<file path="src/rtl/instruction_prefetch_queue_pkg.sv">
// prefetch_info: state encoding and word-address helper shared by the prefetch queue
package prefetch_info;
  typedef enum logic {PQ_IDLE, PQ_STREAM} pq_state_t;
  localparam int WORD_BYTES = 4;
  function automatic logic [31:0] next_word_addr(input logic [31:0] addr);
    return (addr & ~32'h3) + 32'(WORD_BYTES);
  endfunction
endpackage

</file>
<file path="src/rtl/instruction_prefetch_queue_fifo.sv">
// prefetch_fifo: DEPTH-entry circular word buffer with push/pop/flush; flush wins over push
module prefetch_fifo #(
  parameter int DEPTH = 4,
  parameter int CNT_W = $clog2(DEPTH) + 1
) (
  input  logic             clk,
  input  logic             reset,
  input  logic             push,
  input  logic             pop,
  input  logic             flush,
  input  logic [31:0]      wr_data,
  output logic [31:0]      rd_data,
  output logic [CNT_W-1:0] count
);
  localparam int PTR_W = $clog2(DEPTH);
  logic [31:0] mem [DEPTH];
  logic [PTR_W-1:0] rd_ptr, wr_ptr;
  assign rd_data = mem[rd_ptr];
  always_ff @(posedge clk or negedge reset)
    if (!reset) begin
      rd_ptr <= '0;
      wr_ptr <= '0;
      count  <= '0;
    end else if (flush) begin
      rd_ptr <= '0;
      wr_ptr <= '0;
      count  <= '0;
    end else begin
      if (push) wr_ptr <= wr_ptr + PTR_W'(1);
      if (pop) rd_ptr <= rd_ptr + PTR_W'(1);
      count <= count + CNT_W'(push) - CNT_W'(pop);
    end
  always_ff @(posedge clk)
    if (push && !flush) mem[wr_ptr] <= wr_data;
endmodule

</file>
<file path="src/rtl/instruction_prefetch_queue.sv">
// instruction_prefetch_queue: sequential instruction prefetcher; define PREFETCH_STATS_EN for saturating hit/miss/drop counters
module instruction_prefetch_queue import prefetch_info::*; #(
  parameter int DEPTH = 4,
  parameter int CNT_W = $clog2(DEPTH) + 1
) (
  input  logic        clk,
  input  logic        reset,
  input  logic        cpu_read,
  input  logic [31:0] cpu_addr,
  output logic [31:0] cpu_rdata,
  output logic        cpu_busy,
  output logic        mem_req,
  output logic [31:0] mem_addr,
  input  logic        mem_ack,
  input  logic        mem_rvalid,
  input  logic [31:0] mem_rdata
`ifdef PREFETCH_STATS_EN
  ,
  output logic [31:0] stat_hits,
  output logic [31:0] stat_misses,
  output logic [31:0] stat_drops
`endif
);
  pq_state_t state, state_nx;
  logic [CNT_W-1:0] count, inflight, drop;
  logic [31:0] fetch_addr, head_addr, head_word, cpu_word;
  logic stream, match, hit, pending, redirect, ack, resp, discard, push;
  assign cpu_word = cpu_addr & ~32'h3;
  assign stream = state == PQ_STREAM;
  assign match = cpu_word == head_addr;
  assign hit = cpu_read && stream && count != '0 && match;
  // An empty queue at the head address means the word is in flight or about to be requested.
  assign pending = cpu_read && stream && count == '0 && match;
  assign redirect = cpu_read && !hit && !pending;
  assign cpu_busy = cpu_read && !hit;
  assign cpu_rdata = hit ? head_word : '0;
  assign mem_req = stream && !redirect && (count + inflight) < CNT_W'(DEPTH);
  assign mem_addr = fetch_addr;
  assign ack = mem_req && mem_ack;
  assign resp = mem_rvalid && (drop != '0 || inflight != '0);
  assign discard = resp && (drop != '0 || redirect);
  assign push = resp && !discard;
  always_comb state_nx = redirect ? PQ_STREAM : state;
  always_ff @(posedge clk or negedge reset)
    if (!reset) begin
      state      <= PQ_IDLE;
      inflight   <= '0;
      drop       <= '0;
      fetch_addr <= '0;
      head_addr  <= '0;
    end else begin
      state <= state_nx;
      if (redirect) begin
        inflight   <= '0;
        drop       <= drop + inflight - CNT_W'(resp);
        fetch_addr <= cpu_word;
        head_addr  <= cpu_word;
      end else begin
        inflight <= inflight + CNT_W'(ack) - CNT_W'(push);
        drop     <= drop - CNT_W'(discard);
        if (ack) fetch_addr <= next_word_addr(fetch_addr);
        if (hit) head_addr <= next_word_addr(head_addr);
      end
    end
  prefetch_fifo #(.DEPTH(DEPTH), .CNT_W(CNT_W)) u_fifo (
    .clk(clk),
    .reset(reset),
    .push(push),
    .pop(hit),
    .flush(redirect),
    .wr_data(mem_rdata),
    .rd_data(head_word),
    .count(count)
  );
`ifdef PREFETCH_STATS_EN
  always_ff @(posedge clk or negedge reset)
    if (!reset) begin
      stat_hits   <= '0;
      stat_misses <= '0;
      stat_drops  <= '0;
    end else begin
      stat_hits   <= stat_hits + 32'(hit && stat_hits != '1);
      stat_misses <= stat_misses + 32'(redirect && stat_misses != '1);
      stat_drops  <= stat_drops + 32'(discard && stat_drops != '1);
    end
`endif
endmodule
</file>
<file path="config.mk">
export PLATFORM = asap7
export DESIGN_NAME = instruction_prefetch_queue
export DESIGN_NICKNAME = d
export VERILOG_FILES = /design/src/rtl/instruction_prefetch_queue_pkg.sv /design/src/rtl/instruction_prefetch_queue_fifo.sv /design/src/rtl/instruction_prefetch_queue.sv
export SDC_FILE = /design/constraint.sdc
export NUM_CORES = 1
export LEC_CHECK = 0
export CAP_MARGIN = 20
export CORE_MARGIN = 2
export CORE_UTILIZATION = 45
export CORNER = TC
export DETAILED_ROUTE_END_ITERATION = 12
export DONT_BUFFER_PORTS = 1
export GPL_TIMING_DRIVEN = 0
export PLACE_DENSITY = 0.65
export SLEW_MARGIN = 20
export SYNTH_ARGS = -nofsm -noshare
export SYNTH_HDL_FRONTEND = slang
export SYNTH_SLANG_ARGS = --single-unit
</file>
<file path="constraint.sdc">
# times in ps, capacitances in fF
create_clock -name clk -period 481 [get_ports clk]
set_input_delay 96.2 -clock clk [delete_from_list [all_inputs] [get_ports clk]]
set_output_delay 96.2 -clock clk [all_outputs]
set_load 5 [all_outputs]
</file>
* Word-level counts from Yosys, hierarchy flattened
Memories as Yosys holds them, arrays and structs flattened. Cells that the tools add are included.
Storage, ports and cells: flip-flop bits (word level) 78, memory bits (writable) 128, output and inout bits 66, memories kept 1
Memory list:
- u_fifo.mem | words 4, width 32, rd ports 1, clocked after Yosys merged registers in 0, wr ports 1, line instruction_prefetch_queue_fifo.sv:16 | logic [31:0] mem [DEPTH];
Cells by class: add/subtract/negate cells 12, order comparisons 1, eq/ne operators 1, muxes and demuxes 14, reductions and logical operators 27
Operators with widths (count):
- $mux 32 | 5
- $add 32x3->32 const B | 2
- $eq 32x32->1 | 1
- $logic_and 1x1->1 | 14
- $sub 3x1->3 | 4
- $mux 3 | 3
- $reduce_bool 3->1 | 3
- $mux 2 | 4
- $add 3x1->3 | 2
- $add 3x3->3 | 2
- $reduce_bool 2->1 | 3
- $add 2x1->2 const B | 2
- $logic_not 1->1 | 4
- $logic_not 3->1 | 1
- $lt 3x3->1 const B | 1
- $logic_or 1x1->1 | 2
- $mux 1 | 2

* Longest topological paths before layout
Gate-level depths: netlist of run 1.
word-level depth 13, depth in mapped cells 12, mapped depth without buffers 10

* Modules after synthesis
Synthesis of run 1 repeated with hierarchy kept, for this count alone.
Unflattened totals: cell total of the unflattened synthesis 1376, area, all modules 172.525 µm²
By module, submodules not included:
- prefetch_fifo | times used 1, cells each 803, area each 99.436 µm², seq. area each 39.978 µm²
- instruction_prefetch_queue | times used 1, cells each 573, area each 73.090 µm², seq. area each 25.398 µm²

* Least setup slack after synthesis of run 1
Ideal clock, no wire load.
path kind input to register, from input cpu_addr[19], to register u_fifo.count[2], setup time 18.8 ps, arrival 448.7 ps, data required time 462.2 ps, path slack 13.5 ps, stages 12, cells stage by stage BUFx2 -> OR2x2 -> AND4x1 -> AND4x1 -> AND5x2 -> BUFx2 -> NAND2x1 -> AOI21x1 -> FAx1 -> XNOR2x2 -> XNOR2x2 -> AND2x2
Between the ends: cells in the longest elaborated chain, start to end 12, elaborated cells between the ends (all ways) 14, those cells by class add/sub (2); eq/ne (1); mux (1); reduce/logical (10)
RTL lines:
- start, declared | line instruction_prefetch_queue.sv:9 | input logic [31:0] cpu_addr,
- $eq 32x32->1 * | line instruction_prefetch_queue.sv:30 | assign match = cpu_word == head_addr;
- $logic_and 1x1->1 | line instruction_prefetch_queue.sv:31 | assign hit = cpu_read && stream && count != '0 && match;
- $logic_not 1->1 | line instruction_prefetch_queue.sv:34 | assign redirect = cpu_read && !hit && !pending;
- $logic_and 1x1->1 (2 in a row) | line instruction_prefetch_queue.sv:34
- $logic_or 1x1->1 | line instruction_prefetch_queue.sv:41 | assign discard = resp && (drop != '0 || redirect);
- $logic_and 1x1->1 | line instruction_prefetch_queue.sv:41
- $logic_not 1->1 | line instruction_prefetch_queue.sv:42 | assign push = resp && !discard;
- $logic_and 1x1->1 | line instruction_prefetch_queue.sv:42
- $add 3x1->3 | line instruction_prefetch_queue_fifo.sv:31 | count <= count + CNT_W'(push) - CNT_W'(pop);
- $sub 3x1->3 | line instruction_prefetch_queue_fifo.sv:31
- $mux 3 * | line instruction_prefetch_queue_fifo.sv:24 | end else if (flush) begin
- end signal, assigned | line instruction_prefetch_queue_fifo.sv:31
- end, declared | line instruction_prefetch_queue_fifo.sv:13 | output logic [CNT_W-1:0] count
Mark *: on every way between the ends. The rest lies on a longest branch, timed or not. A chain may end at the register's enable or synchronous reset.

* Final worst setup path of run 1
from register head_addr[30], to output cpu_rdata[10]
Between the ends: cells in the longest elaborated chain, start to end 3
RTL lines:
- start, declared | line instruction_prefetch_queue.sv:26 | logic [31:0] fetch_addr, head_addr, head_word, cpu_word;
- start signal, assigned | line instruction_prefetch_queue.sv:57 | head_addr <= cpu_word;
- start signal, assigned | line instruction_prefetch_queue.sv:62 | if (hit) head_addr <= next_word_addr(head_addr);
- $eq 32x32->1 | line instruction_prefetch_queue.sv:30
- $logic_and 1x1->1 | line instruction_prefetch_queue.sv:31
- $mux 32 | line instruction_prefetch_queue.sv:36 | assign cpu_rdata = hit ? head_word : '0;
- end, declared | line instruction_prefetch_queue.sv:10 | output logic [31:0] cpu_rdata,
No other way between the ends.

==> reports/metrics.cfg, run 1 <==
[worst_setup_path]
critPathMaxStageDelay_ps=83
crit_family=simple AND/OR/NAND/NOR gates
path_cells=XOR2x2 -> AND3x1 -> AND2x2 -> AND5x2 -> BUFx6f -> BUFx6f -> OA21x2
worstSetupPathType=register to output port
start_kind=register
end_kind=output port
cp_common_cell=BUFx6f
slowest_stage=DFFASRHQNx1
crit_path_max_fanout=5
cp.arrival_ps=427
crit_buf_inv=2
cp.required_ps=385

[pwr]
sw_frac_of_total=0.293
p_total_mw=1.51
pwr_density_cell_nw_per_um2=6920
net-switching-power_uw=443
peakVddDrop_v=0.00253
p_clk_frac=0.294
intPower_mw=1.07
seq_power_share=0.424
p_leak_nw=179
pwr-share-comb=0.282

[placement]
dp_cells=1665
dp_hpwl_mm=3.95
routabilityCongestion=0.599
numPortBuffers=0

[synthesis]
synth_compound_area_frac=0.363
syn-cell-area_um2=199
synth_flop_cell=DFFHQNx1
yosysSeqAreaShare=0.328
avgSynthCellArea_um2=0.139
synth_xor_area_frac=0.0394
yosysWarnings=1
synth_top_area_frac=0.187
synthCells=1437
async_reset_ff_frac=0.366
synth-adder-area-share=0.00307
yosys.area_share.simple=0.169
synth_cell_types=41
synth_area_leaders=DFFHQNx1 (19%), AO211x2 (17%), DFFASRHQNx1 (14%), OA21x2 (8.8%), INVx1 (4.4%)
synth_comb_area_leader=compound AO/OA/AOI/OAI gates
yosys.area.top_type=DFFHQNx1
ys_ff_latch=202

[global_route]
grt_pass1_wl_mm=7.79
grt_use_total=0.100
grt_pass1_vias=12900
grt_overflow=0
grt_max_degree=75

[layout]
nNetsFinal=1654
layout.cells.non_filler=1753
area_growth_pct=9.78
antennaDiodeCount=0
drive_gt1_frac=0.443
multi_input_area_um2=115
final_common_cell=INVx1
fill_cells=2202
fin_util=0.502
layout_common_cells=INVx1 (201), OA21x2 (171), AO211x2 (141)
seq_area_um2=65.4

[drt]
dr.pass1.iters=4
routed_via_density=8.23
drtIter0Drc=300
vias=14400
drtAntennaViolNets=0
drcViolationCount=0
wl_per_cell_um=3.09
totalWireLength_mm=5.42

[status]
outcome=complete, but fails checks
violations=negative setup slack

[clock_network]
cts_root_buf=BUFx4
htree_num_levels=1
cts_tree=built
cts_sinks=202
clock_path_buffers=3
cts_buffers=26
clock_latency_ps=102
clk_pin_slew_ps=16

[hold_path]
hp-class=input pin to register

[timing]
fmax_mhz=1910
timing.final.max_slew_violations=0
fin_setup_tns_ps=-1279
worst_pin_slew_ps=132
fin_ws_ps=-41.9
timing.final.hold_violations=0
fin_crit_sh=1.09
rsz0062_at_grt=true
worst_clock_skew_ps=8.51
slew_headroom=0.589
period_minus_slack_ps=523
setup-violations-final=35

[floorplan]
coreArea_um2=436
dieHeight_um=25.0
dieWidth_um=25.0
initial_core_util=0.457
dieArea_um2=627
rows=77
io_pins=135

[flow_run]
cap_violations=0

## final timing paths
check	depth (start not counted)	startpoint	endpoint	slack, ps
min reg2reg	2	u_fifo.mem[3][27]	u_fifo.mem[3][27]	67
max reg2reg	12	head_addr[16]	inflight[2]	-7
min in group asynchronous	2	reset	mem_addr[10]	23
max	7	head_addr[30]	cpu_rdata[10]	-42
min	2	mem_rdata[1]	u_fifo.mem[1][1]	10
max in group asynchronous	2	reset	head_addr[27]	412
## power by group through the flow
stage | clock [mW] | sequential [mW] | combinational (mW)
floorplan | 0 | 0.648 | 0.369
global placement | 0 | 0.656 | 0.401
detailed placement | 0 | 0.656 | 0.404
CTS | 0.448 | 0.641 | 0.422
global route | 0.468 | 0.646 | 0.444
finish | 0.445 | 0.641 | 0.427
## metal layers
layer	global-route usage	wire length [um]
M7	0	0
M6	0	0
M5	0.0272	244
M4	0.0362	644
M3	0.208	2620
M2	0.216	1910
## layout make-up
cell class / count / area share
plain buffers: 122 / 0.0495
well taps: 154 / 0.0205
repair buffers: 46 / 0.0198
multi-input cells: 907 / 0.525
clock buffers: 45 / 0.0307
tie cells: 76 / 0.0152
flip-flops and latches: 202 / 0.299
inverters: 201 / 0.0402
## cell usage after synthesis, types with 8 or more instances
library cell,instances
AOI22x1,8
BUFx3,20
OR5x1,16
OR3x1,49
OR2x2,21
NAND2x1,81
AND3x1,57
DFFHQNx1,128
XNOR2x2,34
OAI21x1,13
OA21x2,171
AOI21x1,14
OA211x2,70
INVx1,201
AND2x2,32
NOR3x1,9
OR4x1,30
AO211x2,141
BUFx2,90
DFFASRHQNx1,74
AO221x1,11
XOR2x2,15
AND4x1,16
NOR2x1,34
BUFx6f,14
AO21x1,45
## stage by stage
| stage | worst slack (ps) | hold slack, ps | cell area, um^2 |
|---|---|---|---|
| 3_5_place_dp | -28.5 | 66.9 | 207 |
| 4_1_cts | -47.1 | 1.79 | 218 |
| 2_1_floorplan | 13.5 | 65.8 | 203 |
| 5_1_grt | -52.5 | 1.37 | 219 |
| 3_3_place_gp | -27.6 | 66.8 | 207 |
| 6_report | -41.9 | 9.56 | 219 |
## cells by family after synthesis
| group | Yosys count |
|---|---|
| buffers and inverters | 326 |
| and+or+nand+nor | 357 |
| xor gates and xnor gates | 49 |
| DFF | 202 |
| adders and majority gates | 3 |
| AOI/OAI and AO/OA | 498 |
| other | 2 |
## repair_timing
item	in CTS	in global routing
setup buffers	25	12
gates cloned	2	1
endpoints found under the setup margin	36	36
pin swaps	8	8
hold buffers	4	2
endpoints found under the hold margin	76	3
## sequential cells by signal (all words and copies together) (netlist names), 2 cells and up
signal,count
u_fifo.rd_ptr,2
inflight,3
drop,3
mem_addr,30
u_fifo.mem,128
head_addr,30
u_fifo.wr_ptr,2
u_fifo.count,3
No activity file was read; power rests on OpenSTA's default activity.
==> inputs of run 2 (changes only) <==
SKIP_CTS_REPAIR_TIMING = 1   (was default)
SLEW_MARGIN = 10   (was 20)
==> reports/metrics.cfg, run 2 (synthesis gave the netlist of run 1 again) <==
[worst_setup_path]
critPathMaxStageDelay_ps=78  ; was 83 ps
crit_family=simple AND/OR/NAND/NOR gates  ; unchanged
start_kind=register  ; unchanged
crit_buf_inv=1  ; was 2
cp.arrival_ps=444  ; was 427 ps
r2r_slack_ps=7  ; was -7 ps
cp.required_ps=385  ; about the same
end_kind=output port  ; unchanged
slowest_stage=DFFASRHQNx1  ; unchanged
timing.rr.start=head_addr[29]  ; was head_addr[16]
worstSetupPathType=register to output port  ; unchanged
path_cells=AND2x2 -> OR5x1 -> OR3x1 -> OR4x1 -> BUFx6f -> AND2x4 -> AOI211x1  ; was XOR2x2 -> AND3x1 -> AND2x2 -> AND5x2 -> BUFx6f -> BUFx6f -> OA21x2
startpoint=head_addr[29]  ; was head_addr[30]
crit_path_max_fanout=6  ; was 5

[floorplan]
dieWidth_um=25.0  ; unchanged
dieArea_um2=627  ; unchanged
rows=77  ; unchanged
dieHeight_um=25.0  ; unchanged
io_pins=135  ; unchanged
initial_core_util=0.457  ; unchanged
coreArea_um2=436  ; unchanged

[pwr]
intPower_mw=1.07  ; about the same
sw_frac_of_total=0.293  ; about the same
pwr-share-comb=0.280  ; was 0.282
p_leak_nw=178  ; was 179 nW
pwr_density_cell_nw_per_um2=6920  ; about the same
p_total_mw=1.51  ; about the same
p_clk_frac=0.295  ; was 0.294
net-switching-power_uw=443  ; about the same
peakVddDrop_v=0.00253  ; about the same
seq_power_share=0.425  ; was 0.424

[layout]
area_growth_pct=9.67  ; was 9.78%
final_common_cell=INVx1  ; unchanged
drive_gt1_frac=0.443  ; about the same
fill_cells=2194  ; was 2202
fin_util=0.502  ; about the same
nNetsFinal=1650  ; was 1654
layout_common_cells=INVx1 (201), OA21x2 (171), AO211x2 (141)  ; unchanged
largest_register_ffs=128  ; unchanged
regMostFlops=u_fifo.mem  ; unchanged
antennaDiodeCount=0  ; unchanged

[status]
outcome=complete, but fails checks  ; unchanged
violations=negative setup slack  ; unchanged

[global_route]
grt_use_total=0.0986  ; was 0.100
grt_pass1_wl_mm=7.68  ; was 7.79 mm
grt_overflow=0  ; unchanged
grt_max_degree=75  ; unchanged
grt_pass1_vias=12800  ; was 12900

[clock_network]
clock_path_buffers=3  ; unchanged
cts_sinks=202  ; unchanged
clk_pin_slew_ps=17  ; was 16 ps
clock_latency_ps=102  ; about the same
cts_buffers=26  ; unchanged
cts_tree=built  ; unchanged
htree_num_levels=1  ; unchanged
cts_root_buf=BUFx4  ; unchanged

[timing]
fin_crit_sh=1.12  ; was 1.09
worst_clock_skew_ps=8.91  ; was 8.51 ps
rsz0062_at_grt=true  ; unchanged
fmax_mhz=1850  ; was 1910 MHz
timing.final.max_slew_violations=0  ; unchanged
fin_hold_ws_ps=8.71  ; was 9.56 ps
timing.final.hold_violations=0  ; unchanged
setup-violations-final=34  ; was 35
worst_pin_slew_ps=171  ; was 132 ps
period_minus_slack_ps=540  ; was 523 ps
fin_setup_tns_ps=-1562  ; was -1279 ps
slew_headroom=0.465  ; was 0.589
fin_ws_ps=-58.7  ; was -41.9 ps

[flow_run]
cap_violations=0  ; unchanged

[placement]
numPortBuffers=0  ; unchanged
place_ws_ps=-28.5  ; unchanged
routabilityCongestion=0.599  ; unchanged
dp_hpwl_mm=3.95  ; unchanged

[drt]
vias=14500  ; was 14400
drtIter0Drc=339  ; was 300
drcViolationCount=0  ; unchanged
totalWireLength_mm=5.41  ; was 5.42 mm
wl_per_cell_um=3.09  ; about the same
drtAntennaViolNets=0  ; unchanged
routed_via_density=8.27  ; was 8.23
dr.pass1.iters=4  ; unchanged

[hold_path]
hp-class=input pin to asynchronous set/reset pin  ; was input pin to register

run 2: final cells by class:
cell class,instances,area (um^2),area share
tie cells,76,3.32,0.0152
repair buffers,39,3.59,0.0164
inverters,201,8.79,0.0402
clock buffers,45,6.71,0.0307
multi-input cells,908,115,0.528
flip-flops and latches,202,65.4,0.299
plain buffers,124,10.9,0.0500
well taps,154,4.49,0.0205
run 2: power by group through the flow:
stage	registers, mW	logic, mW	clock network (mW)
after floorplan	0.648	0.369	0
after global placement	0.656	0.401	0
after detailed placement	0.656	0.404	0
after CTS	0.644	0.406	0.448
after global routing	0.647	0.440	0.468
final	0.643	0.423	0.445
run 2: worst paths after layout:
kind	end	cells past startpoint
worst max-delay path	mem_req	7
worst min-delay path	mem_addr[10]	2
worst max register to register	inflight[2]	12
worst min register to register	u_fifo.mem[3][27]	2
max in group asynchronous	drop[0]	2
min in group clk	u_fifo.mem[0][2]	2
run 2: routing by layer:
layer,wire [um],GRT usage,part of all wire,vias to the layer above
M7,0,0,0,-
M6,0,0,0,0
M5,229,0.0253,0.042,4
M4,649,0.0357,0.12,159
M3,2620,0.206,0.48,983
M2,1910,0.212,0.35,8070
M1,-,-,-,5253
run 2: through the flow:
step / std cells / cell area [um^2]
after floorplan: 1511 / 203
after global placement: 1665 / 207
after detailed placement: 1665 / 207
after CTS: 1710 / 214
after global routing: 1749 / 219
final: 1749 / 219
==> inputs of run 3 (changes only) <==
==> constraint.sdc (replaced) <==
# times in ps, capacitances in fF
create_clock -name clk -period 481 [get_ports clk]
set_input_delay 96.2 -clock clk [delete_from_list [all_inputs] [get_ports clk]]
set_output_delay 96.2 -clock clk [all_outputs]
set_load 2 [all_outputs]
==> reports/metrics.cfg, run 3 (synthesis gave the netlist of run 1 again) <==
[floorplan]
io_pins=135  ; unchanged
rows=77  ; unchanged
dieArea_um2=627  ; unchanged
dieWidth_um=25.0  ; unchanged
initial_core_util=0.457  ; unchanged
dieHeight_um=25.0  ; unchanged
coreArea_um2=436  ; unchanged

[placement]
routabilityCongestion=0.599  ; unchanged
numPortBuffers=0  ; unchanged
dp_hpwl_mm=3.95  ; unchanged
place_ws_ps=-28.5  ; unchanged
postPlaceCellArea_um2=207  ; unchanged

[pwr]
seq_power_share=0.428  ; was 0.425
p_clk_frac=0.296  ; was 0.295
intPower_mw=1.07  ; about the same
pwr_density_cell_nw_per_um2=6850  ; was 6920 nW/um^2
pwr-share-comb=0.275  ; was 0.280
peakVddDrop_v=0.00254  ; was 0.00253 V
sw_frac_of_total=0.289  ; was 0.293
p_leak_nw=180  ; was 178 nW
net-switching-power_uw=433  ; was 443 uW

[drt]
drcViolationCount=0  ; unchanged
drtAntennaViolNets=0  ; unchanged
wl_per_cell_um=3.10  ; was 3.09 um
dr.pass1.iters=4  ; unchanged
totalWireLength_mm=5.44  ; was 5.41 mm
drtIter0Drc=323  ; was 339
routed_via_density=8.25  ; was 8.27
vias=14500  ; about the same

[flow_run]
cap_violations=0  ; unchanged

[global_route]
grt_max_degree=75  ; unchanged
grt_pass1_wl_mm=7.68  ; unchanged
grt_pass1_vias=12800  ; unchanged
grt_use_total=0.0986  ; unchanged
grt_overflow=0  ; unchanged
m4_usage=0.0357  ; unchanged
use_m3=0.206  ; unchanged
use_m2=0.212  ; unchanged
top_usage_layer=M2  ; unchanged

[clock_network]
cts_root_buf=BUFx4  ; unchanged
cts_buffers=26  ; unchanged
htree_num_levels=1  ; unchanged
clk_pin_slew_ps=16  ; was 17 ps
cts_tree=built  ; unchanged
clock_latency_ps=102  ; about the same
clock_path_buffers=3  ; unchanged
cts_sinks=202  ; unchanged

[layout]
antennaDiodeCount=0  ; unchanged
nNetsFinal=1657  ; was 1650
final_common_cell=INVx1  ; unchanged
drive_gt1_frac=0.446  ; was 0.443
layout_common_cells=INVx1 (201), OA21x2 (171), AO211x2 (141)  ; unchanged
regMostFlops=u_fifo.mem  ; unchanged
largest_register_ffs=128  ; unchanged
fin_util=0.504  ; was 0.502
stdcell_area_um2=219  ; about the same
fill_cells=2202  ; was 2194
area_growth_pct=10.1  ; was 9.67%
multi_input_area_um2=116  ; was 115 um^2
seq_area_um2=65.4  ; unchanged

[worst_setup_path]
start_kind=register  ; unchanged
timing.rr.start=head_addr[29]  ; unchanged
worstSetupPathType=register to output port  ; unchanged
crit_path_max_fanout=5  ; was 6
startpoint=head_addr[29]  ; unchanged
end_kind=output port  ; unchanged
cp.required_ps=385  ; about the same
cp.arrival_ps=430  ; was 444 ps

[timing]
slew_headroom=0.488  ; was 0.465
period_minus_slack_ps=526  ; was 540 ps
setup-violations-final=34  ; unchanged
worst_clock_skew_ps=8.72  ; was 8.91 ps
fin_setup_tns_ps=-1348  ; was -1562 ps
fin_ws_ps=-45.0  ; was -58.7 ps
timing.final.max_slew_violations=0  ; unchanged
rsz0062_at_grt=true  ; unchanged
fin_crit_sh=1.09  ; was 1.12
worst_pin_slew_ps=164  ; was 171 ps
fmax_mhz=1900  ; was 1850 MHz
timing.final.hold_violations=0  ; unchanged

[status]
violations=negative setup slack  ; unchanged
outcome=complete, but fails checks  ; unchanged

[hold_path]
hp-class=input pin to register  ; was input pin to asynchronous set/reset pin
hp-start=mem_rdata[27]

-- run 3: cell types whose count changed in the layout (fill, tap and decap cells not counted) --
cell	change
AND5x2	+1
AND4x1	+1
BUFx3	+5
BUFx2	+1
BUFx6f	+1
AND5x1	-1
AND4x2	-1
-- run 3: metal layers --
| layer | vias up | wire (um) |
|---|---|---|
| M1 | 5267 | - |
| M2 | 8102 | 1910 |
| M3 | 977 | 2650 |
| M4 | 144 | 652 |
| M5 | 2 | 222 |
| M6 | 0 | 0 |
| M7 | - | 0 |
-- run 3: worst paths after layout --
check / end / slack [ps] / cells past startpoint
worst max-delay path: cpu_rdata[10] / -45 / 6
worst min-delay path: u_fifo.mem[3][27] / 10 / 2
worst max register to register: inflight[2] / 5 / 12
worst min register to register: u_fifo.mem[3][27] / 67 / 2
max in group asynchronous: u_fifo.wr_ptr[0] / 407 / 2
min in group asynchronous: mem_addr[10] / 10 / 2
-- run 3: cell type report --
type,instances,area share
multi-input cells,908,0.527
tie cells,76,0.0152
well taps,154,0.0205
repair buffers,46,0.0193
flip-flops and latches,202,0.298
clock buffers,45,0.0306
inverters,201,0.0401
plain buffers,124,0.0498
-- run 3: critical path, cell delays in order (launching register included) --
cell and delay [ps]:
DFFASRHQNx1 78, AND2x2 36, OR5x1 54, NOR3x1 29
AND5x2 60, BUFx6f 31, OA21x2 28
-- run 3: stage by stage --
step | hold slack [ps] | power, mW | std cells
after floorplan | 65.8 | 1.01 | 1511
after global placement | 66.8 | 1.05 | 1665
after detailed placement | 66.9 | 1.05 | 1665
after CTS | -33.9 | 1.49 | 1710
after global routing | 1.35 | 1.55 | 1756
final | 10.2 | 1.50 | 1756
-- run 3: power groups by stage --
stage	Clock (mW)	Combinational (mW)	Sequential, mW
global placement	0	0.390	0.656
detailed placement	0	0.393	0.656
floorplan	0	0.359	0.648
finish	0.445	0.414	0.643
global route	0.468	0.430	0.647
CTS	0.448	0.396	0.644
